This design was run with modified .lib files in place of the original ASAP7 PDK's. Gate delays, capacitances and power were changed (see the excerpt below), so these are not the results of the original ASAP7. The PDK's .lef, .gds and wire RC files are unchanged.

<file path="config.mk">
export PLATFORM = asap7
export DESIGN_NAME = uart_cmd_ctrl_flat
export DESIGN_NICKNAME = d
export VERILOG_FILES = /design/src/rtl/uart_cmd_ctrl_pkg.sv /design/src/rtl/uart_cmd_ctrl_if.sv /design/src/rtl/uart_cmd_timeout.sv /design/src/rtl/uart_cmd_ctrl.sv /design/src/flat_wrapper.sv
export SDC_FILE = /design/constraint.sdc
export NUM_CORES = 1
export LEC_CHECK = 0
export BC_NLDM_LIB_FILES = /design/modified/asap7sc7p5t_AO_RVT_FF_nldm_211120.lib /design/modified/asap7sc7p5t_INVBUF_RVT_FF_nldm_220122.lib /design/modified/asap7sc7p5t_OA_RVT_FF_nldm_211120.lib /design/modified/asap7sc7p5t_SIMPLE_RVT_FF_nldm_211120.lib /design/modified/asap7sc7p5t_SEQ_RVT_FF_nldm_220123.lib
export BUFFER_PORTS_ARGS = -buffer_cell BUFx2_ASAP7_75t_R
export CORE_MARGIN = 1
export CORE_UTILIZATION = 45
export CORNER = BC
export CTS_CLUSTER_SIZE = 12
export DETAILED_ROUTE_END_ITERATION = 7
export PLACE_DENSITY = 0.77
export SYNTH_ARGS = -nofsm -noshare
export SYNTH_HDL_FRONTEND = slang
export SYNTH_SLANG_ARGS = --single-unit
</file>
<file path="constraint.sdc">
# times in ps, capacitances in fF
create_clock -name clk -period 312 [get_ports clk]
set_input_delay 31.2 -clock clk [delete_from_list [all_inputs] [get_ports clk]]
set_output_delay 31.2 -clock clk [all_outputs]
set_load 0.5 [all_outputs]
</file>
<file path="src/rtl/uart_cmd_ctrl_pkg.sv">
// ============================================================================
//  Module      : uart_cmd_ctrl_pkg
//  Description : Shared frame-controller definitions: FSM state encoding,
//                divisor register addresses, default sync marker and the
//                frame checksum helper (also used by the host-side encoder).
//  Revision    : 1.0 - initial release
// ============================================================================
`default_nettype none

package uart_cmd_ctrl_pkg;

  // Frame assembly states
  typedef enum logic [1:0] {
    ST_IDLE = 2'd0,
    ST_ADDR = 2'd1,
    ST_DATA = 2'd2,
    ST_CHK  = 2'd3
  } cmd_state_t;

  localparam logic [7:0] c_ADDR_BAUD_LO      = 8'h00;
  localparam logic [7:0] c_ADDR_BAUD_HI      = 8'h01;
  localparam logic [7:0] c_SYNC_BYTE_DEFAULT = 8'hA5;

  // Checksum byte carried in the last position of a frame
  function automatic logic [7:0] frame_chk(input logic [7:0] addr, input logic [7:0] data);
    return addr ^ data;
  endfunction

endpackage

`default_nettype wire

</file>
<file path="src/rtl/uart_cmd_ctrl_if.sv">
// ============================================================================
//  Module      : uart_cmd_ctrl_if
//  Description : Byte stream from uart_rx plus the register write bus.
//                slave  = the frame controller (consumes bytes, issues writes)
//                master = the environment (supplies bytes, observes writes)
//  Revision    : 1.0 - initial release
// ============================================================================
`default_nettype none

interface uart_cmd_ctrl_if;
  logic       rx_done_tick;
  logic [7:0] rx_data;
  logic       wr_en;
  logic [7:0] wr_addr;
  logic [7:0] wr_data;

  modport slave (
    input  rx_done_tick,
    input  rx_data,
    output wr_en,
    output wr_addr,
    output wr_data
  );

  modport master (
    output rx_done_tick,
    output rx_data,
    input  wr_en,
    input  wr_addr,
    input  wr_data
  );
endinterface

`default_nettype wire

</file>
<file path="src/rtl/uart_cmd_timeout.sv">
// ============================================================================
//  Module      : uart_cmd_timeout
//  Description : Inter-byte watchdog. Counts enabled cycles since the last
//                clear; expire is asserted while the count sits at
//                TIMEOUT_CYC-1 and enable is high.
//  Revision    : 1.0 - initial release
// ============================================================================
`default_nettype none

module uart_cmd_timeout #(
  parameter int unsigned TIMEOUT_CYC = 32'd200000
) (
  input  wire logic clk,
  input  wire logic reset,
  input  wire logic clear,
  input  wire logic enable,
  output logic      expire
);

  localparam int unsigned c_CNT_W = (TIMEOUT_CYC > 1) ? $clog2(TIMEOUT_CYC) : 1;
  localparam logic [c_CNT_W-1:0] c_LAST = c_CNT_W'(TIMEOUT_CYC - 1);

  logic [c_CNT_W-1:0] r_cnt;
  logic               w_at_last;

  assign w_at_last = (r_cnt == c_LAST);
  assign expire    = enable && w_at_last;

  // Cycle counter: restarts on clear, parks at the last value until cleared
  always_ff @(posedge clk or negedge reset) begin
    if (!reset) begin
      r_cnt <= '0;
    end else if (clear) begin
      r_cnt <= '0;
    end else if (enable && !w_at_last) begin
      r_cnt <= r_cnt + 1'b1;
    end
  end

endmodule

`default_nettype wire

</file>
<file path="src/rtl/uart_cmd_ctrl.sv">
// ============================================================================
//  Module      : uart_cmd_ctrl
//  Description : Assembles SYNC,ADDR,DATA,CHK frames from uart_rx and issues
//                one register write per valid frame. Addresses 0x00/0x01 land
//                in the local baud divisor; others go out on the write bus.
//                Optional statistics counters: define UART_CMD_STATS_EN.
//  Revision    : 1.0 - initial release
// ============================================================================
`default_nettype none

module uart_cmd_ctrl
  import uart_cmd_ctrl_pkg::*;
#(
  parameter logic [7:0]  SYNC_BYTE   = c_SYNC_BYTE_DEFAULT,
  parameter logic [15:0] DEFAULT_DIV = 16'd163,
  parameter int unsigned TIMEOUT_CYC = 32'd200000
) (
  input  wire logic      clk,
  input  wire logic      reset,
  uart_cmd_ctrl_if.slave bus,
  output logic [15:0]    baud_div,
  output logic           busy,
  output logic           frame_err,
  output logic [15:0]    frame_cnt,
  output logic [15:0]    err_cnt
);

  cmd_state_t  r_state, w_state_next;
  logic [7:0]  r_addr, r_data;
  logic        r_wr_en;
  logic [7:0]  r_wr_addr, r_wr_data;
  logic [15:0] r_baud_div;
  logic        r_frame_err;

  logic        w_latch_addr, w_latch_data;
  logic        w_chk_ok, w_chk_bad, w_timed_out;
  logic        w_expire, w_to_clear, w_to_enable;
  logic        w_is_div, w_div_zero;
  logic [15:0] w_div_cand;
  logic        w_reg_wr, w_div_wr, w_err;

  assign w_to_clear  = bus.rx_done_tick || (r_state == ST_IDLE);
  assign w_to_enable = (r_state != ST_IDLE);

  uart_cmd_timeout #(
    .TIMEOUT_CYC (TIMEOUT_CYC)
  ) u_timeout (
    .clk    (clk),
    .reset  (reset),
    .clear  (w_to_clear),
    .enable (w_to_enable),
    .expire (w_expire)
  );

  // Frame state register
  always_ff @(posedge clk or negedge reset) begin
    if (!reset) r_state <= ST_IDLE;
    else        r_state <= w_state_next;
  end

  // Next state; a byte arriving on the expiry cycle takes priority over the timeout
  always_comb begin
    w_state_next = r_state;
    w_latch_addr = 1'b0;
    w_latch_data = 1'b0;
    w_chk_ok     = 1'b0;
    w_chk_bad    = 1'b0;
    w_timed_out  = 1'b0;
    case (r_state)
      ST_IDLE: begin
        if (bus.rx_done_tick && (bus.rx_data == SYNC_BYTE)) w_state_next = ST_ADDR;
      end
      ST_ADDR: begin
        if (bus.rx_done_tick) begin
          w_latch_addr = 1'b1;
          w_state_next = ST_DATA;
        end else if (w_expire) begin
          w_timed_out  = 1'b1;
          w_state_next = ST_IDLE;
        end
      end
      ST_DATA: begin
        if (bus.rx_done_tick) begin
          w_latch_data = 1'b1;
          w_state_next = ST_CHK;
        end else if (w_expire) begin
          w_timed_out  = 1'b1;
          w_state_next = ST_IDLE;
        end
      end
      ST_CHK: begin
        if (bus.rx_done_tick) begin
          w_state_next = ST_IDLE;
          if (bus.rx_data == frame_chk(r_addr, r_data)) w_chk_ok  = 1'b1;
          else                                          w_chk_bad = 1'b1;
        end else if (w_expire) begin
          w_timed_out  = 1'b1;
          w_state_next = ST_IDLE;
        end
      end
      default: w_state_next = ST_IDLE;
    endcase
  end

  // Divisor candidate for a commit that targets one of the baud bytes
  always_comb begin
    w_is_div   = 1'b0;
    w_div_cand = r_baud_div;
    if (r_addr == c_ADDR_BAUD_LO) begin
      w_is_div   = 1'b1;
      w_div_cand = {r_baud_div[15:8], r_data};
    end else if (r_addr == c_ADDR_BAUD_HI) begin
      w_is_div   = 1'b1;
      w_div_cand = {r_data, r_baud_div[7:0]};
    end
  end

  // A zero divisor would stall the sample-rate counter, so it is refused
  assign w_div_zero = (w_div_cand == 16'd0);
  assign w_reg_wr   = w_chk_ok && !w_is_div;
  assign w_div_wr   = w_chk_ok && w_is_div && !w_div_zero;
  assign w_err      = w_chk_bad || w_timed_out || (w_chk_ok && w_is_div && w_div_zero);

  // Address/data capture while the frame is being assembled
  always_ff @(posedge clk or negedge reset) begin
    if (!reset) begin
      r_addr <= 8'd0;
      r_data <= 8'd0;
    end else begin
      if (w_latch_addr) r_addr <= bus.rx_data;
      if (w_latch_data) r_data <= bus.rx_data;
    end
  end

  // Registered commit: write strobe, divisor update and error pulse
  always_ff @(posedge clk or negedge reset) begin
    if (!reset) begin
      r_wr_en     <= 1'b0;
      r_wr_addr   <= 8'd0;
      r_wr_data   <= 8'd0;
      r_baud_div  <= DEFAULT_DIV;
      r_frame_err <= 1'b0;
    end else begin
      r_wr_en     <= w_reg_wr;
      r_frame_err <= w_err;
      if (w_reg_wr) begin
        r_wr_addr <= r_addr;
        r_wr_data <= r_data;
      end
      if (w_div_wr) r_baud_div <= w_div_cand;
    end
  end

  assign bus.wr_en   = r_wr_en;
  assign bus.wr_addr = r_wr_addr;
  assign bus.wr_data = r_wr_data;
  assign baud_div    = r_baud_div;
  assign frame_err   = r_frame_err;
  assign busy        = (r_state != ST_IDLE);

`ifdef UART_CMD_STATS_EN
  logic        w_good;
  logic [15:0] r_frame_cnt, r_err_cnt;

  assign w_good = w_reg_wr || w_div_wr;

  // Saturating good-frame and error counters, cleared only by reset
  always_ff @(posedge clk or negedge reset) begin
    if (!reset) begin
      r_frame_cnt <= 16'd0;
      r_err_cnt   <= 16'd0;
    end else begin
      if (w_good && (r_frame_cnt != 16'hFFFF)) r_frame_cnt <= r_frame_cnt + 16'd1;
      if (w_err  && (r_err_cnt   != 16'hFFFF)) r_err_cnt   <= r_err_cnt + 16'd1;
    end
  end

  assign frame_cnt = r_frame_cnt;
  assign err_cnt   = r_err_cnt;
`else
  assign frame_cnt = 16'd0;
  assign err_cnt   = 16'd0;
`endif

endmodule

`default_nettype wire

</file>
<file path="src/flat_wrapper.sv">
// flat-port wrapper written by rule: the top's interface ports become plain ports
module uart_cmd_ctrl_flat import uart_cmd_ctrl_pkg::*;
#(
  parameter logic [7:0]  SYNC_BYTE   = c_SYNC_BYTE_DEFAULT,
  parameter logic [15:0] DEFAULT_DIV = 16'd163,
  parameter int unsigned TIMEOUT_CYC = 32'd200000
)
  (clk, reset, baud_div, busy, frame_err, frame_cnt, err_cnt, bus_rx_done_tick, bus_rx_data, bus_wr_en, bus_wr_addr, bus_wr_data);
  uart_cmd_ctrl_if bus_i ();
  input  wire logic clk;
  input  wire logic reset;
  output logic [15:0] baud_div;
  output logic busy;
  output logic frame_err;
  output logic [15:0] frame_cnt;
  output logic [15:0] err_cnt;
  input wire logic [$bits(bus_i.rx_done_tick)-1:0] bus_rx_done_tick;
  input wire logic [$bits(bus_i.rx_data)-1:0] bus_rx_data;
  output wire logic [$bits(bus_i.wr_en)-1:0] bus_wr_en;
  output wire logic [$bits(bus_i.wr_addr)-1:0] bus_wr_addr;
  output wire logic [$bits(bus_i.wr_data)-1:0] bus_wr_data;
  assign bus_i.rx_done_tick = bus_rx_done_tick;
  assign bus_i.rx_data = bus_rx_data;
  assign bus_wr_en = bus_i.wr_en;
  assign bus_wr_addr = bus_i.wr_addr;
  assign bus_wr_data = bus_i.wr_data;
  uart_cmd_ctrl #(.SYNC_BYTE(SYNC_BYTE), .DEFAULT_DIV(DEFAULT_DIV), .TIMEOUT_CYC(TIMEOUT_CYC)) u_core (.clk(clk), .reset(reset), .bus(bus_i), .baud_div(baud_div), .busy(busy), .frame_err(frame_err), .frame_cnt(frame_cnt), .err_cnt(err_cnt));
endmodule
</file>
<file path="asap7_excerpts/config.mk">
# From asap7/config.mk (excerpt)
# A value set with ?= is a default, which the design's own settings replace.
export DONT_USE_CELLS          = *x1p*_ASAP7* *xp*_ASAP7*
export DONT_USE_CELLS          += SDF* ICG*
export MIN_ROUTING_LAYER       ?= M2
export MIN_CLK_ROUTING_LAYER   ?= M4
export MAX_ROUTING_LAYER       ?= M7
</file>
<file path="asap7_excerpts/tech.lef">
# From asap7/lef/asap7_tech_1x_201209.lef (excerpt)
LAYER M1
  TYPE ROUTING ;
  DIRECTION VERTICAL ;
  PITCH 0.036 ;
  WIDTH 0.018 ;
END M1
LAYER M2
  TYPE ROUTING ;
  DIRECTION HORIZONTAL ;
  WIDTH 0.018 ;
  PITCH 0.045 0.036 ;
END M2
LAYER M3
  TYPE ROUTING ;
  DIRECTION VERTICAL ;
  PITCH 0.036 ;
  WIDTH 0.018 ;
END M3
LAYER M4
  TYPE ROUTING ;
  DIRECTION HORIZONTAL ;
  PITCH 0.048 ;
  WIDTH 0.024 ;
END M4
LAYER M5
  TYPE ROUTING ;
  DIRECTION VERTICAL ;
  PITCH 0.048 ;
  WIDTH 0.024 ;
END M5
LAYER M6
  TYPE ROUTING ;
  DIRECTION HORIZONTAL ;
  PITCH 0.064 ;
  WIDTH 0.032 ;
END M6
LAYER M7
  TYPE ROUTING ;
  DIRECTION VERTICAL ;
  PITCH 0.064 ;
  WIDTH 0.032 ;
  TYPE ROUTING ;
  DIRECTION VERTICAL ;
END M7
# From asap7/lef/asap7sc7p5t_28_R_1x_220121a.lef (excerpt)
SITE asap7sc7p5t
  CLASS CORE ;
  SIZE 0.054 BY 0.270 ;
END asap7sc7p5t
</file>
<file path="asap7_excerpts/setRC.tcl">
# From asap7/setRC.tcl (excerpt)
# kohm/um and fF/um, for estimates until the routed wires are extracted.
set_layer_rc -layer M2 -resistance 4.62311E-02 -capacitance 1.84542E-01
set_layer_rc -layer M3 -resistance 3.63251E-02 -capacitance 1.53955E-01
set_layer_rc -layer M4 -resistance 2.03083E-02 -capacitance 1.89434E-01
set_layer_rc -layer M5 -resistance 1.93005E-02 -capacitance 1.71593E-01
set_layer_rc -layer M6 -resistance 1.18619E-02 -capacitance 1.76146E-01
set_layer_rc -layer M7 -resistance 1.25311E-02 -capacitance 1.47030E-01
set_wire_rc -signal -resistance 3.23151E-02 -capacitance 1.73323E-01
set_wire_rc -clock -resistance 5.13971E-02 -capacitance 1.44549E-01
</file>
<file path="asap7_excerpts/modified/cells.lib">
/* modified .lib (not the original values) */
/* Excerpt of the modified library that the flow read. Cells: for some kinds of gate, the type with
   the most total area after synthesis (run 1). Some cells of the worst setup path after layout (run
   1) are included. Delay tables are given for some arcs of that path, cut to the rows and columns
   near its slews and loads. Of an arc's conditions, only those that set its delay on the path are
   kept. The other tables are samples, cut to their first index points. Units and nominal
   conditions, the same in each file, are given once. Everything else is left out. */
/* /design/modified/asap7sc7p5t_AO_RVT_FF_nldm_211120.lib (modified) */
library (asap7sc7p5t_AO_RVT_FF_nldm_211120) {
  delay_model : table_lookup;
  capacitive_load_unit (1,ff);
  leakage_power_unit : "1pW";
  time_unit : "1ps";
  voltage_unit : "1V";
  nom_voltage : 0.77;
  lu_table_template (delay_template_7x7_x1) {
    variable_1 : input_net_transition;
    variable_2 : total_output_net_capacitance;
  }
  power_lut_template (power_template_7x7_x1) {
    variable_1 : input_transition_time;
    variable_2 : total_output_net_capacitance;
  }
  cell (AOI21x1_ASAP7_75t_R) {
    area : 0.11664;
    leakage_power () {
      value : 107.454;
    }
    pin (Y) {
      direction : output;
      function : "(!A1 * !B) + (!A2 * !B)";
      timing () {
        related_pin : "A1";
        timing_sense : negative_unate;
        timing_type : combinational;
        cell_rise (delay_template_7x7_x1) {
          index_1 ("5, 10, 20");
          index_2 ("0.36, 0.72, 1.44");
          values ( \
            "3.87929, 4.55284, 5.83619", \
            "4.49043, 5.23921, 6.54479", \
            "5.32656, 6.18875, 7.72805" \
          );
        }
      }
      internal_power () {
        related_pin : "B";
        when : "(!A1 * !A2)";
        rise_power (power_template_7x7_x1) {
          index_1 ("5, 10");
          index_2 ("0.36, 0.72, 1.44");
          values ( \
            "0.354032, 0.359244, 0.364662", \
            "0.348074, 0.350966, 0.356067" \
          );
        }
      }
    }
    pin (A1) {
      direction : input;
      capacitance : 0.991832;
    }
    pin (A2) {
      direction : input;
      capacitance : 0.871816;
    }
    pin (B) {
      direction : input;
      capacitance : 0.993296;
    }
  }
}
/* /design/modified/asap7sc7p5t_INVBUF_RVT_FF_nldm_220122.lib (modified) */
library (asap7sc7p5t_INVBUF_RVT_FF_nldm_211120) {
  lu_table_template (delay_template_7x7_x1) {
    variable_1 : input_net_transition;
    variable_2 : total_output_net_capacitance;
  }
  power_lut_template (power_template_7x7_x1) {
    variable_1 : input_transition_time;
    variable_2 : total_output_net_capacitance;
  }
  cell (BUFx2_ASAP7_75t_R) {
    area : 0.0729;
    leakage_power () {
      value : 86.9786;
    }
    pin (Y) {
      direction : output;
      function : "A";
      timing () {
        related_pin : "A";
        timing_sense : positive_unate;
        timing_type : combinational;
        cell_rise (delay_template_7x7_x1) {
          index_1 ("5, 10, 20");
          index_2 ("1.44, 2.88, 5.76");
          values ( \
            "7.6998, 9.08748, 11.5481", \
            "8.625, 10.0091, 12.4713", \
            "10.2646, 11.6401, 14.096" \
          );
        }
      }
      internal_power () {
        related_pin : "A";
        rise_power (power_template_7x7_x1) {
          index_1 ("5, 10, 20");
          index_2 ("1.44, 2.88");
          values ( \
            "0.380769, 0.398145", \
            "0.369371, 0.384502", \
            "0.359695, 0.370265" \
          );
        }
      }
    }
    pin (A) {
      direction : input;
      capacitance : 0.450093;
    }
  }
  cell (INVx1_ASAP7_75t_R) {
    area : 0.04374;
    leakage_power () {
      value : 32.9424;
    }
    pin (Y) {
      direction : output;
      function : "!A";
    }
    pin (A) {
      direction : input;
      capacitance : 0.779436;
    }
  }
  cell (INVx4_ASAP7_75t_R) {
    area : 0.08748;
    pin (Y) {
      direction : output;
      function : "!A";
      timing () {
        related_pin : "A";
        timing_sense : negative_unate;
        timing_type : combinational;
        cell_rise (delay_template_7x7_x1) {
          index_1 ("20, 40, 80, 160");
          index_2 ("5.76, 11.52, 23.04");
          values ( \
            "10.9048, 15.3364, 22.7833", \
            "14.4394, 20.4055, 29.418", \
            "19.4496, 27.3675, 39.4063", \
            "26.427, 37.1322, 53.0598" \
          );
        }
      }
    }
    pin (A) {
      direction : input;
      capacitance : 2.95636;
    }
  }
}
/* /design/modified/asap7sc7p5t_OA_RVT_FF_nldm_211120.lib (modified) */
library (asap7sc7p5t_OA_RVT_FF_nldm_211120) {
  lu_table_template (delay_template_7x7_x1) {
    variable_1 : input_net_transition;
    variable_2 : total_output_net_capacitance;
  }
  cell (OA21x2_ASAP7_75t_R) {
    area : 0.10206;
    leakage_power () {
      value : 105.37;
    }
    pin (Y) {
      direction : output;
      function : "(A1 * B) + (A2 * B)";
      timing () {
        related_pin : "A1";
        timing_sense : positive_unate;
        timing_type : combinational;
        cell_rise (delay_template_7x7_x1) {
          index_1 ("5, 10");
          index_2 ("1.44, 2.88, 5.76");
          values ( \
            "11.9929, 13.9333, 17.2571", \
            "13.1135, 15.0544, 18.3756" \
          );
        }
      }
    }
    pin (A1) {
      direction : input;
      capacitance : 0.568888;
    }
    pin (A2) {
      direction : input;
      capacitance : 0.596611;
    }
    pin (B) {
      direction : input;
      capacitance : 0.585415;
    }
  }
}
/* /design/modified/asap7sc7p5t_SIMPLE_RVT_FF_nldm_211120.lib (modified) */
library (asap7sc7p5t_SIMPLE_RVT_FF_nldm_250407) {
  lu_table_template (delay_template_7x7) {
    variable_1 : input_net_transition;
    variable_2 : total_output_net_capacitance;
  }
  cell (AND2x2_ASAP7_75t_R) {
    area : 0.08748;
    cell_leakage_power : 122.462;
    leakage_power () {
      value : 122.462;
    }
    pin (Y) {
      direction : output;
      function : "(A * B)";
      timing () {
        related_pin : "A";
        timing_sense : positive_unate;
        timing_type : combinational;
        cell_rise (delay_template_7x7) {
          index_1 ("5, 10");
          index_2 ("1.44, 2.88, 5.76");
          values ( \
            "9.96866, 11.6756, 14.6201", \
            "10.634, 12.3393, 15.2799" \
          );
        }
      }
    }
    pin (A) {
      direction : input;
      capacitance : 0.616424;
    }
    pin (B) {
      direction : input;
      capacitance : 0.628942;
    }
  }
  cell (NAND2x1_ASAP7_75t_R) {
    area : 0.08748;
    cell_leakage_power : 97.1203;
    leakage_power () {
      value : 97.1203;
    }
    pin (Y) {
      direction : output;
      function : "(!A) + (!B)";
      timing () {
        related_pin : "A";
        timing_sense : negative_unate;
        timing_type : combinational;
        cell_rise (delay_template_7x7) {
          index_1 ("5, 10");
          index_2 ("0.72, 1.44");
          values ( \
            "4.18767, 5.26889", \
            "5.07275, 6.16043" \
          );
        }
      }
    }
    pin (A) {
      direction : input;
      capacitance : 1.06819;
    }
    pin (B) {
      direction : input;
      capacitance : 1.06974;
    }
  }
  cell (NOR2x1_ASAP7_75t_R) {
    area : 0.08748;
    cell_leakage_power : 40.8269;
    leakage_power () {
      value : 40.8269;
    }
    pin (Y) {
      direction : output;
      function : "(!A * !B)";
      timing () {
        related_pin : "A";
        timing_sense : negative_unate;
        timing_type : combinational;
        cell_rise (delay_template_7x7) {
          index_1 ("5, 10");
          index_2 ("0.72, 1.44");
          values ( \
            "5.07968, 6.49394", \
            "5.9921, 7.4515" \
          );
        }
      }
    }
    pin (A) {
      direction : input;
      capacitance : 1.24196;
    }
    pin (B) {
      direction : input;
      capacitance : 1.25878;
    }
  }
  cell (OR2x2_ASAP7_75t_R) {
    area : 0.08748;
    cell_leakage_power : 99.3231;
    leakage_power () {
      value : 99.3231;
    }
    pin (Y) {
      direction : output;
      function : "(A) + (B)";
    }
    pin (A) {
      direction : input;
      capacitance : 0.493742;
    }
    pin (B) {
      direction : input;
      capacitance : 0.491956;
    }
  }
  cell (OR4x1_ASAP7_75t_R) {
    area : 0.10206;
    pin (Y) {
      direction : output;
      function : "(A) + (B) + (C) + (D)";
      timing () {
        related_pin : "B";
        timing_sense : positive_unate;
        timing_type : combinational;
        cell_fall (delay_template_7x7) {
          index_1 ("10, 20, 40");
          index_2 ("11.52, 23.04");
          values ( \
            "30.9517, 46.3089", \
            "32.1774, 47.5325", \
            "34.552, 49.9172" \
          );
        }
      }
    }
    pin (A) {
      direction : input;
      capacitance : 0.56496;
    }
    pin (B) {
      direction : input;
      capacitance : 0.527735;
    }
    pin (C) {
      direction : input;
      capacitance : 0.526607;
    }
    pin (D) {
      direction : input;
      capacitance : 0.542181;
    }
  }
  cell (TIEHIx1_ASAP7_75t_R) {
    area : 0.04374;
    cell_leakage_power : 1.107;
    leakage_power () {
      value : 1.107;
    }
    pin (H) {
      direction : output;
      function : "1";
    }
  }
  cell (XNOR2x1_ASAP7_75t_R) {
    area : 0.17496;
    cell_leakage_power : 137.143;
    leakage_power () {
      value : 137.143;
    }
    pin (Y) {
      direction : output;
      function : "(A * B) + (!A * !B)";
    }
    pin (A) {
      direction : input;
      capacitance : 1.73166;
    }
    pin (B) {
      direction : input;
      capacitance : 1.75022;
    }
  }
  cell (XNOR2x2_ASAP7_75t_R) {
    area : 0.16038;
    pin (Y) {
      direction : output;
      function : "(A * B) + (!A * !B)";
      timing () {
        related_pin : "A";
        timing_sense : negative_unate;
        timing_type : combinational;
        when : "!B";
        cell_fall (delay_template_7x7) {
          index_1 ("40, 80, 160");
          index_2 ("1.44, 2.88");
          values ( \
            "30.2156, 32.6788", \
            "34.4883, 36.9463", \
            "40.1532, 42.6205" \
          );
        }
      }
    }
    pin (A) {
      direction : input;
      capacitance : 1.11471;
    }
    pin (B) {
      direction : input;
      capacitance : 1.04477;
    }
  }
}
/* /design/modified/asap7sc7p5t_SEQ_RVT_FF_nldm_220123.lib (modified) */
library (asap7sc7p5t_SEQ_RVT_FF_nldm_220123) {
  lu_table_template (delay_template_7x7) {
    variable_1 : input_net_transition;
    variable_2 : total_output_net_capacitance;
  }
  power_lut_template (passive_power_template_7x1) {
    variable_1 : input_transition_time;
  }
  cell (DFFASRHQNx1_ASAP7_75t_R) {
    area : 0.37908;
    leakage_power () {
      value : 169.697;
    }
    pin (QN) {
      direction : output;
      function : "IQN";
      timing () {
        related_pin : "CLK";
        timing_sense : non_unate;
        timing_type : rising_edge;
        cell_rise (delay_template_7x7) {
          index_1 ("5, 10");
          index_2 ("5.76, 11.52, 23.04");
          values ( \
            "52.0646, 67.3752, 96.0039", \
            "53.4837, 68.8287, 97.3961" \
          );
        }
      }
    }
    pin (CLK) {
      direction : input;
      capacitance : 0.387427;
      internal_power () {
        when : "(!D * !RESETN * !SETN * !QN)";
        rise_power (passive_power_template_7x1) {
          index_1 ("5, 10, 20");
          values ( \
            "0.511785, 0.50438, 0.497207" \
          );
        }
      }
    }
    pin (D) {
      direction : input;
      capacitance : 0.48004;
    }
    pin (RESETN) {
      direction : input;
      capacitance : 0.61824;
    }
    pin (SETN) {
      direction : input;
      capacitance : 0.896634;
    }
    ff (IQN,IQNN) {
      clear : "!SETN";
      clocked_on : "CLK";
      next_state : "!D";
      preset : "!RESETN";
    }
  }
}
</file>
The following results are with the modified .lib, not the original.
=== Word-level counts from Yosys, hierarchy flattened ===
Cells that the tools add are included.

* Add/sub/neg operators: 1
* Equal/unequal tests: 8
* Muxes and demuxes: 24
* Bitwise gates (word level): 1
* Reductions and logical operators: 19

{| class="wikitable"
|+ Operators with widths
! cell !! number
|-
| 18-bit 2-to-1 mux || 2
|-
| 16-bit 2-to-1 mux || 2
|-
| 18-bit by 1-bit adder with 18-bit output (second input constant) || 1
|-
| 18-bit == test (second input constant) || 1
|-
| 16-bit logical NOT || 1
|-
| 1-bit 2-to-1 mux || 14
|-
| 2-bit 2-to-1 mux || 5
|-
| 8-bit by 1-bit == test with 1-bit output (second input constant) || 1
|-
| 8-bit == test || 1
|-
| 8-bit == test (second input constant) || 1
|-
| 8-bit logical NOT || 1
|-
| 2-bit case mux with 4 select lines || 1
|-
| 8-bit bitwise XOR || 1
|-
| 1-bit logical AND || 7
|-
| 2-bit == test (second input constant) || 2
|-
| 2-bit nonzero test || 2
|-
| 1-bit logical NOT || 3
|-
| 1-bit logical OR || 3
|-
| 3-bit OR reduction || 1
|-
| 2-bit by 1-bit == test with 1-bit output (second input constant) || 1
|-
| 2-bit logical NOT || 1
|-
| 2-bit inequality test (second input constant) || 1
|}

* Register bits after elaboration: 70
* Input port bits: 11
* Output and inout bits: 67
* Logic and storage cells: 62

=== Depth between registers and ports, before layout ===
Gate-level depths: netlist (run 1).

* Depth after elaboration: 8
* Depth in mapped cells: 9
* Mapped depth without buffers: 6

=== Cells and area by module ===
From an unflattened synthesis (run 1), not the netlist that was laid out.

* Cell total of the unflattened synthesis: 431
* Area, all modules: 61.090 um^2

{| class="wikitable"
|+ Modules (own cells, without submodules)
! module !! times used !! cells an instance !! area each (um^2) !! seq. area each (um^2)
|-
| uart_cmd_ctrl || 1 || 332 || 45.854 || 19.712
|-
| uart_cmd_timeout || 1 || 99 || 15.236 || 6.823
|}

=== Worst setup path before layout (run 1) ===
No wires, ideal clock.

* Path kind: flip-flop to flip-flop
* Start point: register u_core.r_data[0]
* End point: register u_core.r_wr_addr[0], in the netlist u_core.bus.wr_addr[0]
* Setup time: 13.5 ps
* Data arrival time: 147.2 ps
* Data required time: 298.5 ps
* Setup slack: 151.3 ps
* Stages on the path, launching flop included: 10
* Buffers on the path: 3
* Cells stage by stage: DFFASRHQNx1 -> BUFx6f -> XNOR2x1 -> XNOR2x2 -> OR4x1 -> OR4x1 -> BUFx6f -> BUFx6f -> NAND2x1 -> OA21x2

* Word-level cells in the longest chain between the ends: 6

{| class="wikitable"
|+ RTL lines
! what !! RTL line !! text
|-
| start, declared || uart_cmd_ctrl.sv:29 || <nowiki>logic [7:0] r_addr, r_data;</nowiki>
|-
| start signal, assigned || uart_cmd_ctrl.sv:131 || <nowiki>if (w_latch_data) r_data <= bus.rx_data;</nowiki>
|-
| 8-bit bitwise XOR || uart_cmd_ctrl_pkg.sv:26 || <nowiki>return addr ^ data;</nowiki>
|-
| 8-bit == test || uart_cmd_ctrl.sv:94 || <nowiki>if (bus.rx_data == frame_chk(r_addr, r_data)) w_chk_ok = 1'b1;</nowiki>
|-
| 1-bit 2-to-1 mux || uart_cmd_ctrl.sv:94 ||
|-
| 1-bit 2-to-1 mux || uart_cmd_ctrl.sv:92 || <nowiki>if (bus.rx_done_tick) begin</nowiki>
|-
| 1-bit 2-to-1 mux || uart_cmd_ctrl.sv:69 || <nowiki>case (r_state)</nowiki>
|-
| 1-bit logical AND || uart_cmd_ctrl.sv:120 || <nowiki>assign w_reg_wr = w_chk_ok && !w_is_div;</nowiki>
|-
| end signal, assigned || uart_cmd_ctrl.sv:147 || <nowiki>r_wr_addr <= r_addr;</nowiki>
|-
| end, declared || uart_cmd_ctrl.sv:31 || <nowiki>logic [7:0] r_wr_addr, r_wr_data;</nowiki>
|}

No other way between the ends.
A chain may end at the register's enable or synchronous reset.

=== Worst setup path in the final report (run 1) ===
* Start point: register u_core.r_data[3]
* End point: register u_core.r_wr_en, in the netlist u_core.bus.wr_en

* Word-level cells in the longest chain between the ends: 6

{| class="wikitable"
|+ RTL lines
! what !! RTL line !! text
|-
| 8-bit bitwise XOR || uart_cmd_ctrl_pkg.sv:26 ||
|-
| 8-bit == test || uart_cmd_ctrl.sv:94 ||
|-
| 1-bit 2-to-1 mux || uart_cmd_ctrl.sv:94 ||
|-
| 1-bit 2-to-1 mux || uart_cmd_ctrl.sv:92 ||
|-
| 1-bit 2-to-1 mux || uart_cmd_ctrl.sv:69 ||
|-
| 1-bit logical AND || uart_cmd_ctrl.sv:120 ||
|-
| end signal, assigned || uart_cmd_ctrl.sv:144 || <nowiki>r_wr_en <= w_reg_wr;</nowiki>
|-
| end, declared || uart_cmd_ctrl.sv:30 || <nowiki>logic r_wr_en;</nowiki>
|}

No other way between the ends.

=== Cells and area after synthesis (run 1), for the excerpt's cell types ===
{| class="wikitable"
|+ Instances and area
! cell !! number !! area (um^2)
|-
| DFFASRHQNx1 || 70 || 26.536
|-
| AOI21x1 || 31 || 3.616
|-
| BUFx2 || 48 || 3.499
|-
| XNOR2x1 || 13 || 2.274
|-
| INVx1 || 48 || 2.100
|-
| OA21x2 || 20 || 2.041
|-
| NOR2x1 || 21 || 1.837
|-
| AND2x2 || 19 || 1.662
|-
| NAND2x1 || 13 || 1.137
|-
| XNOR2x2 || 4 || 0.642
|-
| OR2x2 || 7 || 0.612
|-
| OR4x1 || 6 || 0.612
|-
| INVx4 || 1 || 0.087
|-
| TIEHIx1 || 1 || 0.044
|-
| other types (21) || 98 || 10.366
|-
| all cells || 400 || 57.066
|}

=== Cell delays on the worst setup path of the routed design (run 1) ===
With extracted wires. A load is pins plus wire; the timer also models wire resistance, so a delay can differ from the table's value at that load.

* Path kind: flip-flop to flip-flop
* Launch clock arrival: 25.4 ps

{| class="wikitable"
|+ Arc by arc
! cell !! pins !! edge in and out !! wire delay to the input (ps) !! slew at the input (ps) !! fanout !! load (fF) !! arc delay (ps) !! output arrival (ps)
|-
| DFFASRHQNx1 || CLK to QN || rise to rise || 0.0 || 8.7 || 6 || 8.43 || 59.8 || 85.2
|-
| XNOR2x2 || A to Y || rise to fall || 0.5 || 57.0 || 1 || 1.83 || 32.7 || 118.3
|-
| XNOR2x1 || B to Y || fall to fall || 0.1 || 10.1 || 1 || 0.71 || 13.9 || 132.3
|-
| OR4x1 || A to Y || fall to fall || 0.1 || 10.8 || 4 || 3.83 || 18.6 || 150.9
|-
| OR4x1 || B to Y || fall to fall || 0.7 || 15.5 || 17 || 15.46 || 34.1 || 185.8
|-
| INVx4 || A to Y || fall to rise || 4.0 || 52.3 || 16 || 15.39 || 25.4 || 215.2
|}

* Data arrival time: 215.8 ps
* Data required time: 322.8 ps
* Setup slack: 107.1 ps

The following results are with the modified .lib, not the original.
==> reports/qor.csv, run 1 <==
metric,value,unit
status,finished clean,
cp_data_required_time,323,ps
global_route.overflow_total,0,
hold_viol,0,
slew_violations,0,
yosysUniqueCellTypes,35,
ys_ff_latch,70,
wirelength,1.065,mm
synth.area.top_cells,"DFFASRHQNx1, AOI21x1, BUFx2",
tightest_slew,138.5,ps
mostFrequentLayoutCells,"DFFASRHQNx1, TIEHIx1, INVx1, BUFx2, TIELOx1",
syn_to_final_growth,11.98,%
initial_core_util,0.4590,
setup_viol,0,
dp_hpwl,793.2,µm
post_cts_resized,0,
critical_path_class,flop to flop,
power_density,20940,nW/µm²
cp_max_fo,17,
holdBufCountCts,0,
fin_setup_tns,0,ps
ys_seq_area_frac,0.4650,
placed_cells,565,
synth_top_area_frac,0.4650,
grt_use_total,0.07468,
drcViolationCount,0,
dr.pass1.iters,4,
antennaDiodeCount,0,
routed_via_density,6.429,
yosys_warnings,1,
arrival,216,ps
die_area,175.9,µm²
start_kind,flop,
layoutNonFillerInstCount,580,
max-cap-violations,0,
hp-class,input pin to flop,
vias,3729,
syn_inst,400,
crit_slowest_cell,DFFASRHQNx1,
ant_nets,0,
portBuffers,45,
clkSlewWorstSetupHoldPaths,9,ps
synth_area,57.07,µm²
timing.critical_path.mode_cell,OR4x1,
yosysTopAreaCell,DFFASRHQNx1,
die_w,13.26,µm
drive_gt1_frac,0.2329,
ctsHtreeMaxLevel,3,
rsz0062_at_grt,no,
cts_buffer_depth,2,
core_area,124.3,µm²
synth.avg_cell_area,0.1427,µm²
grt_pass1_vias,3367,
worstSetupEndpointType,flop,
place.gp.congestion,0.5668,
nets,505,
post-cts-setup-buffer-count,0,
crit_chain,"XNOR2x2, XNOR2x1, OR4x1, OR4x1, INVx4",
wire_per_inst,1.836,µm
drt-initial-drc-count,70,
ir_drop,6990,µV
boundaryPins,78,
fin_crit,204.9,ps
rows,41,
clk_latency,26,ps
cts_root_buf,BUFx4,
cts_tree,built,
p_leak,35.49,nW
period_share,0.6569,
max_stage_delay,60,ps
clock_skew,1.969,ps
grt_max_degree,71,
die_y,13.26,µm
grt_pass1_wl,1.693,mm
cts_sinks,70,
numCtsBuffers,9,
fmax,4879,MHz
relSlewSlack,0.5673,
cell usage after synthesis, drive strengths merged:
cell       number
XNOR2          17
BUF            62
NAND2          13
OR4             6
AO21           23
OAI22           1
AO211           1
AO221           1
AOI21          31
OR2             7
AO22            2
OA21           20
OR3             6
NAND3           1
NOR3            2
AND2           19
DFFASRHQN      70
NOR2           21
AND5            5
AND4           13
AOI211          1
OA211           3
OR5             4
XOR2            1
TIELO           1
INV            49
AND3           15
OAI21           4
TIEHI           1
kinds of logic after synthesis:
group / after synthesis / share of synthesized area
other: 2 / 0.001533
flip-flops: 70 / 0.4650
buffers and inverters: 111 / 0.1288
AO/OA/AOI/OAI: 87 / 0.1656
AND/OR/NAND/NOR: 112 / 0.1852
XOR/XNOR: 18 / 0.05391
layout make-up:
cell class / count / area (µm²)
fillers: 634 / 60.43
clock inverters: 2 / 0.1021
well taps: 82 / 2.391
flip-flops and latches: 70 / 26.54
inverters: 49 / 2.187
clock buffers: 13 / 1.852
repair buffers: 45 / 3.281
multi-input cells: 217 / 23.09
tie cells: 102 / 4.461
metal layers:
| layer | wire length (µm) | track usage |
|---|---|---|
| M2 | 412 | 0.1856 |
| M3 | 495 | 0.1358 |
| M4 | 122 | 0.02384 |
| M5 | 34 | 0.02541 |
| M6 | 0 | 0 |
| M7 | 0 | 0 |
power by group:
group	switching (mW)	leakage, nW	internal [mW]	total [mW]
sequential	0.123	7.32	0.533	0.656
combinational	0.133	26.5	0.188	0.321
clock	0.0971	1.65	0.264	0.362
total	0.353	35.5	0.985	1.34
flip-flops by register name, summed over array words and instances (netlist names):
signal and count:
u_core.baud_div 16, u_core.bus.wr_en 1, u_core.u_timeout.r_cnt 18, u_core.r_state 2
u_core.r_addr 8, u_core.bus.wr_addr 8, u_core.frame_err 1, u_core.r_data 8
u_core.bus.wr_data 8
worst paths after layout:
| check | depth (start not counted) | slack (ps) | startpoint | end |
|---|---|---|---|---|
| max | 5 | 107 | u_core.r_data[3]$_DFFE_PN0P_ | u_core.bus.wr_en$_DFF_PN0_ |
| min | 2 | 12 | bus_rx_data[1] | u_core.r_data[1]$_DFFE_PN0P_ |
| max reg2reg | 5 | 107 | u_core.r_data[3]$_DFFE_PN0P_ | u_core.bus.wr_en$_DFF_PN0_ |
| min reg2reg | 1 | 39 | u_core.bus.wr_addr[1]$_DFFE_PN0P_ | u_core.bus.wr_addr[1]$_DFFE_PN0P_ |
| max in group asynchronous | 1 | 240 | reset | u_core.baud_div[1]$_DFFE_PN1P_ |
| min in group asynchronous | 1 | 19 | reset | u_core.baud_div[2]$_DFFE_PN0P_ |
metrics by stage:
stage          area (µm²)  hold slack, ps  power [mW]  setup slack, ps  utilization
2_1_floorplan       61.44           7.214       1.020            151.3            -
3_3_place_gp        61.95           37.88      0.9754            111.8       0.4982
3_5_place_dp        61.95           37.44      0.9792            108.5       0.4982
4_1_cts             63.90           11.64       1.338            108.5       0.5140
5_1_grt             63.90           10.46       1.369            102.5       0.5140
6_report            63.90           12.33       1.338            107.1       0.5140
worst max-delay path, delay by kind of cell, from the launching register on:
family | cells | cell delay, ps
flops | 1 | 60
simple gates | 2 | 53
xor+xnor | 2 | 47
buf+inv | 1 | 25
No activity file was read; power rests on OpenSTA's default activity.
==> run 2: changes to the inputs <==
--- a/config.mk
+++ b/config.mk
@@ -5,6 +5,7 @@
 export SDC_FILE = /design/constraint.sdc
 export NUM_CORES = 1
 export LEC_CHECK = 0
+export ABC_AREA = 1
 export BC_NLDM_LIB_FILES = /design/modified/asap7sc7p5t_AO_RVT_FF_nldm_211120.lib /design/modified/asap7sc7p5t_INVBUF_RVT_FF_nldm_220122.lib /design/modified/asap7sc7p5t_OA_RVT_FF_nldm_211120.lib /design/modified/asap7sc7p5t_SIMPLE_RVT_FF_nldm_211120.lib /design/modified/asap7sc7p5t_SEQ_RVT_FF_nldm_220123.lib
 export BUFFER_PORTS_ARGS = -buffer_cell BUFx2_ASAP7_75t_R
 export CORE_MARGIN = 1
@@ -12,7 +13,7 @@
 export CORNER = BC
 export CTS_CLUSTER_SIZE = 12
 export DETAILED_ROUTE_END_ITERATION = 7
-export PLACE_DENSITY = 0.77
+export PLACE_DENSITY = 0.78
 export SYNTH_ARGS = -nofsm -noshare
 export SYNTH_HDL_FRONTEND = slang
 export SYNTH_SLANG_ARGS = --single-unit
==> constraint.sdc (replaced) <==
# times in ps, capacitances in fF
create_clock -name clk -period 186 [get_ports clk]
set_input_delay 18.6 -clock clk [delete_from_list [all_inputs] [get_ports clk]]
set_output_delay 18.6 -clock clk [all_outputs]
set_load 0.5 [all_outputs]
The following results are with the modified .lib, not the original.
==> reports/qor.csv, run 2 <==
metric,value,unit,change
status,"finished, violations left",,
violations,negative hold slack,,
drt-initial-drc-count,79,,+13%
placed_cells,736,,+30%
yosysUniqueCellTypes,31,,-11%
synth.avg_cell_area,0.1324,µm²,-7.2%
post-synth-top-count-cell,NAND2x1,,
final_common_cell,NAND2x1,,
fmax,5649,MHz,+16%
synth_ff_type,DFFASRHQNx1,,
largest_register_ffs,18,,unchanged
vias,4540,,+22%
hp-class,input pin to asynchronous set/reset pin,,
die_w,14.51,µm,+9.4%
async_flop_share,1.000,,unchanged
fin_setup_tns,0,ps,unchanged
p_total,2.783,mW,+110%
regMostFlops,u_core.u_timeout.r_cnt,,
ys_seq_area_frac,0.3767,,-0.08826
nets,674,,+33%
synth_area,70.44,µm²,+23%
clkSlewWorstSetupHoldPaths,9,ps,about the same
cts_root_buf,BUFx4,,
cts_buffer_depth,2,,unchanged
boundaryPins,78,,unchanged
grt_max_degree,52,,-27%
holdWs,-2.684,ps,-15.02 ps
period_share,0.9518,,+0.2949
timing.critical_path.mode_cell,NAND2x2,,
ir_drop,14780,µV,+110%
global_route.overflow_total,0,,unchanged
syn_to_final_growth,14.99,%,
initial_core_util,0.4546,,-0.004319
start_kind,flop,,
fin_crit,177.0,ps,-27.91 ps
die_area,210.5,µm²,+20%
ant_nets,0,,unchanged
ys_ff_latch,70,,unchanged
layoutNonFillerInstCount,760,,+31%
portBuffers,45,,unchanged
cp.buffers_inverters,3,,+2
wirelength,1.200,mm,+13%
wire_per_inst,1.579,µm,-14%
drive_gt1_frac,0.2470,,+0.01407
power_density,34360,nW/µm²,+64%
post-cts-setup-buffer-count,0,,unchanged
syn_inst,532,,+33%
cp_data_required_time,199,ps,-124 ps
hold_viol,11,,+11
routed_via_density,5.974,,-7.1%
yosysTopAreaCell,DFFASRHQNx1,,
antennaDiodeCount,0,,unchanged
r2r_start,u_core.r_addr[0]$_DFFE_PN0P_,,
setup_viol,0,,unchanged
grt_pass1_vias,4379,,+30%
place.gp.congestion,0.5618,,-0.88%
p_leak,49.57,nW,+40%
crit_start,u_core.r_addr[0]$_DFFE_PN0P_,,
crit_slowest_cell,DFFASRHQNx1,,
max-cap-violations,0,,unchanged
numCtsBuffers,9,,unchanged
synth_top_area_frac,0.3767,,-0.08826
synth_common_cells,"NAND2x1, INVx1, DFFASRHQNx1",,
rows,46,,+12%
arrival,190,ps,-25 ps
post_cts_resized,0,,unchanged
relSlewSlack,0.6740,,+0.1067
final_area,80.99,µm²,+27%
rsz0062_at_grt,no,,
critical_path_class,flop to flop,,
cts_tree,built,,
dp_hpwl,964.4,µm,+22%
grt_pass1_wl,2.025,mm,+20%
synth.area.top_cells,"DFFASRHQNx1, NAND2x1, NAND3x1",,
grt_use_total,0.07438,,-0.0002981
cp_max_fo,17,,unchanged
dr.pass1.iters,4,,unchanged
max_stage_delay,40,ps,-19 ps
clk_latency,27,ps,about the same
cts_sinks,70,,unchanged
yosys_warnings,1,,unchanged
core_area,154.9,µm²,+25%
crit_chain,"BUFx3, INVx4, NAND2x2, NOR2x2, NAND2x2, NAND2x1, AOI22x1, NAND2x1, NOR2x2, NAND2x2, BUFx3, NAND3x1, NAND2x2",,
die_y,14.51,µm,+9.4%
clock_skew,2.030,ps,+0.06035 ps
path_delay_family,simple AND/OR/NAND/NOR gates,,
slew_violations,0,,unchanged
worstSetupEndpointType,flop,,
tightest_slew,104.3,ps,-34.16 ps
drcViolationCount,0,,unchanged
mostFrequentLayoutCells,"NAND2x1, INVx1, DFFASRHQNx1, TIEHIx1, BUFx2",,
ctsHtreeMaxLevel,3,,unchanged
place_area,78.44,µm²,+27%
-- run 2: changes by cell type in the layout (fill, tap and decap cells not counted), moves of 8 or more --
| cell | previous run | this run |
|---|---|---|
| OAI21x1 | 4 | 16 |
| AOI21x1 | 31 | 10 |
| NAND3x1 | 1 | 41 |
| NAND2x1 | 13 | 94 |
| AOI22x1 | 0 | 8 |
| NAND2x2 | 0 | 29 |
| OA21x2 | 20 | 3 |
| INVx1 | 49 | 71 |
| BUFx2 | 45 | 54 |
| NOR2x1 | 21 | 35 |
| BUFx3 | 0 | 22 |
| AND4x1 | 13 | 3 |
| AO21x1 | 23 | 32 |
| XNOR2x1 | 13 | 0 |
-- run 2: per-stage QoR --
step	hold slack [ps]	util	worst slack, ps
2_1_floorplan	-5.387	-	22.18
3_3_place_gp	26.59	0.5063	16.45
3_5_place_dp	26.81	0.5063	13.71
4_1_cts	0.7237	0.5228	11.93
5_1_grt	0.4040	0.5228	2.262
6_report	-2.684	0.5228	8.966
-- run 2: final cells by class --
cell class,instances,area (µm²)
clock inverters,3,0.1895
clock buffers,13,1.779
tie cells,102,4.461
fillers,806,73.94
inverters,74,3.310
flip-flops and latches,70,26.54
repair buffers,79,6.371
well taps,92,2.683
multi-input cells,327,35.66
-- run 2: logic make-up (layout without fill, tap and decap cells) --
kind of cell / count (synthesis) / in the layout / share of synthesized area
AND/OR/NAND/NOR: 253 / 253 / 0.3910
buffers and inverters: 133 / 169 / 0.1157
AO/OA/AOI/OAI: 70 / 70 / 0.1062
flip-flops: 70 / 70 / 0.3767
XOR/XNOR: 4 / 4 / 0.009108
other: 2 / 102 / 0.001242
-- run 2: where the power goes --
| part | switching, mW | internal, mW | total (mW) |
|---|---|---|---|
| logic | 0.738 | 0.555 | 1.29 |
| registers | 0.0716 | 0.828 | 0.900 |
| clock network | 0.171 | 0.419 | 0.590 |
-- run 2: repair_timing --
| item | 4_1_cts | 5_1_grt |
|---|---|---|
| hold endpoints to repair | 15 | 0 |
| endpoints found under the setup margin | 0 | 0 |
| hold buffers | 8 | 0 |
-- run 2: metal layers --
| metal | vias up | track usage | wire (µm) |
|---|---|---|---|
| M3 | 224 | 0.1468 | 592 |
| M2 | 2477 | 0.1625 | 432 |
| M6 | 0 | 0 | 0 |
| M7 | - | 0 | 0 |
| M1 | 1783 | - | - |
| M4 | 56 | 0.02264 | 118 |
| M5 | 0 | 0.03285 | 57 |
-- run 2: worst reg2reg max path, delay by kind of cell (launching register included) --
kind / cells / stage delay (ps)
and+or+nand+nor: 9 / 82
DFF: 1 / 40
buffers and inverters: 3 / 36
AOI/OAI and AO/OA: 1 / 6
-- run 2: final timing paths --
kind	to	slack (ps)	depth (start not counted)
worst max register to register	u_core.baud_div[7]$_DFFE_PN1P_	9	13
max in group asynchronous	u_core.u_timeout.r_cnt[17]$_DFFE_PN0P_	129	2
worst min-delay path	u_core.baud_div[8]$_DFFE_PN0P_	-3	1
min in group clk	u_core.r_data[6]$_DFFE_PN0P_	6	3
worst min register to register	u_core.bus.wr_addr[6]$_DFFE_PN0P_	34	1
worst max-delay path	u_core.baud_div[7]$_DFFE_PN1P_	9	13
==> run 3: changes to the inputs <==
--- a/config.mk
+++ b/config.mk
@@ -8,12 +8,13 @@
 export ABC_AREA = 1
 export BC_NLDM_LIB_FILES = /design/modified/asap7sc7p5t_AO_RVT_FF_nldm_211120.lib /design/modified/asap7sc7p5t_INVBUF_RVT_FF_nldm_220122.lib /design/modified/asap7sc7p5t_OA_RVT_FF_nldm_211120.lib /design/modified/asap7sc7p5t_SIMPLE_RVT_FF_nldm_211120.lib /design/modified/asap7sc7p5t_SEQ_RVT_FF_nldm_220123.lib
 export BUFFER_PORTS_ARGS = -buffer_cell BUFx2_ASAP7_75t_R
-export CORE_MARGIN = 1
+export CORE_MARGIN = 1.5
 export CORE_UTILIZATION = 45
 export CORNER = BC
 export CTS_CLUSTER_SIZE = 12
 export DETAILED_ROUTE_END_ITERATION = 7
 export PLACE_DENSITY = 0.78
+export SKIP_CTS_REPAIR_TIMING = 1
 export SYNTH_ARGS = -nofsm -noshare
 export SYNTH_HDL_FRONTEND = slang
 export SYNTH_SLANG_ARGS = --single-unit
The following results are with the modified .lib, not the original.
==> reports/qor.csv, run 3 (synthesized netlist as in run 2, its figures left out) <==
metric,value,unit,change
setup_viol,0,,unchanged
cts_sinks,70,,unchanged
fin_crit,174.5,ps,-2.574 ps
cts_buffer_depth,2,,unchanged
critical_path_class,flop to flop,,
drt-initial-drc-count,107,,+35%
cts_tree,built,,
die_area,240.6,µm²,+14%
place_area,78.21,µm²,-0.30%
fillers,804,,-0.25%
period_share,0.9380,,-0.01384
placed_cells,732,,-0.54%
ir_drop,12170,µV,-18%
status,finished clean,,
nets,673,,-0.15%
arrival,187,ps,-3 ps
power_density,34600,nW/µm²,+0.69%
wl_m4,111,µm,-5.9%
start_kind,flop,,
die_w,15.51,µm,+6.9%
worstSetupEndpointType,flop,,
vias,4582,,+0.93%
routed_via_density,6.053,,+1.3%
hold_viol,0,,-11
tightest_slew,82.46,ps,-21.86 ps
final_common_cell,NAND2x1,,
clk_latency,26,ps,about the same
grt_max_degree,48,,-7.7%
dr.pass1.iters,3,,-1
fmax,5732,MHz,+1.5%
cp_max_fo,33,,+16
p_leak,49.56,nW,about the same
die_y,15.51,µm,+6.9%
wl_m3,593,µm,+0.17%
antennaDiodeCount,0,,unchanged
ctsHtreeMaxLevel,3,,unchanged
place.gp.congestion,0.5600,,-0.32%
cts_root_buf,BUFx4,,
rsz0062_at_grt,no,,
clkSlewWorstSetupHoldPaths,10,ps,about the same
wirelength_m2,491,µm,+14%
boundaryPins,78,,unchanged
regMostFlops,u_core.u_timeout.r_cnt,,
numCtsBuffers,9,,unchanged
drcViolationCount,0,,unchanged
largest_register_ffs,18,,unchanged
wire_per_inst,1.654,µm,+4.7%
hp-class,input pin to asynchronous set/reset pin,,
grt_pass1_vias,4332,,-1.1%
clock_skew,1.764,ps,-0.2660 ps
fin_setup_tns,0,ps,unchanged
layoutNonFillerInstCount,757,,-0.39%
syn_to_final_growth,14.86,%,
mostFrequentLayoutCells,"NAND2x1, INVx1, DFFASRHQNx1, TIEHIx1, BUFx2",,
final_area,80.90,µm²,-0.11%
ant_nets,0,,unchanged
global_route.overflow_total,0,,unchanged
rows,45,,-2.2%
relSlewSlack,0.7423,,+0.06831
wirelength,1.252,mm,+4.3%
max-cap-violations,0,,unchanged
cp_data_required_time,199,ps,about the same
grt_pass1_wl,2.066,mm,+2.0%
slew_violations,0,,unchanged
grt_use_total,0.06530,,-0.009085
core_area,151.6,µm²,-2.2%
initial_core_util,0.4647,,+0.01010
portBuffers,45,,unchanged
drive_gt1_frac,0.2444,,-0.002628
dp_hpwl,990.8,µm,+2.7%
run 3: cell count changes in the layout (fill, tap and decap cells not counted), sizes merged:
cell | previous run | this run
BUF | 92 | 91
run 3: stage by stage:
step           utilization  setup WS (ps)  hold slack, ps  power (mW)
3_3_place_gp        0.5160          20.24           26.78       2.173
4_1_cts             0.5295          14.90          -2.626       2.804
2_1_floorplan            -          22.18          -5.387       2.079
6_report            0.5338          11.54           5.096       2.799
5_1_grt             0.5338          7.932           3.646       2.879
3_5_place_dp        0.5160          17.19           26.86       2.191
run 3: report_power, final:
group	total (mW)	internal (mW)	switching, mW
registers	0.903	0.828	0.0753
clock network	0.615	0.440	0.175
logic	1.28	0.547	0.734
total	2.80	1.81	0.984
run 3: worst paths after layout:
check	start	slack, ps	depth (start not counted)	endpoint
setup / recovery	u_core.r_addr[3]$_DFFE_PN0P_	12	9	u_core.bus.wr_addr[6]$_DFFE_PN0P_
hold / removal	reset	5	2	u_core.baud_div[8]$_DFFE_PN0P_
max in group asynchronous	reset	132	3	u_core.u_timeout.r_cnt[14]$_DFFE_PN0P_
hold reg to reg	u_core.bus.wr_addr[0]$_DFFE_PN0P_	34	1	u_core.bus.wr_addr[0]$_DFFE_PN0P_
min in group clk	bus_rx_data[6]	6	3	u_core.r_addr[6]$_DFFE_PN0P_
setup reg to reg	u_core.r_addr[3]$_DFFE_PN0P_	12	9	u_core.bus.wr_addr[6]$_DFFE_PN0P_
run 3: area by class of cell:
cell class                 count  area [µm²]  area share
clock inverter                 3      0.1750    0.002163
inverter                      74       3.310     0.04091
timing repair buffer          78       6.269     0.07749
tie                          102       4.461     0.05515
multi-input combinational    327       35.66      0.4408
tap                           90       2.624     0.03244
clock buffer                  13       1.866     0.02307
sequential                    70       26.54      0.3280
run 3: critical path, cell delays in order (launching register included):
cell and delay, ps:
DFFASRHQNx1 50, NAND2x2 10, NOR2x2 17, NAND2x2 14, AND2x2 14, INVx1 7
NOR2x1 7, BUFx6f 10, NAND2x1 7, OAI21x1 4
run 3: routing by layer:
layer / vias up / GRT usage / part of all wire
M7: - / 0 / 0
M6: 0 / 0 / 0
M5: 0 / 0.02980 / 0.044
M4: 48 / 0.02296 / 0.089
M3: 230 / 0.1225 / 0.47
M2: 2523 / 0.1454 / 0.39
M1: 1781 / - / -
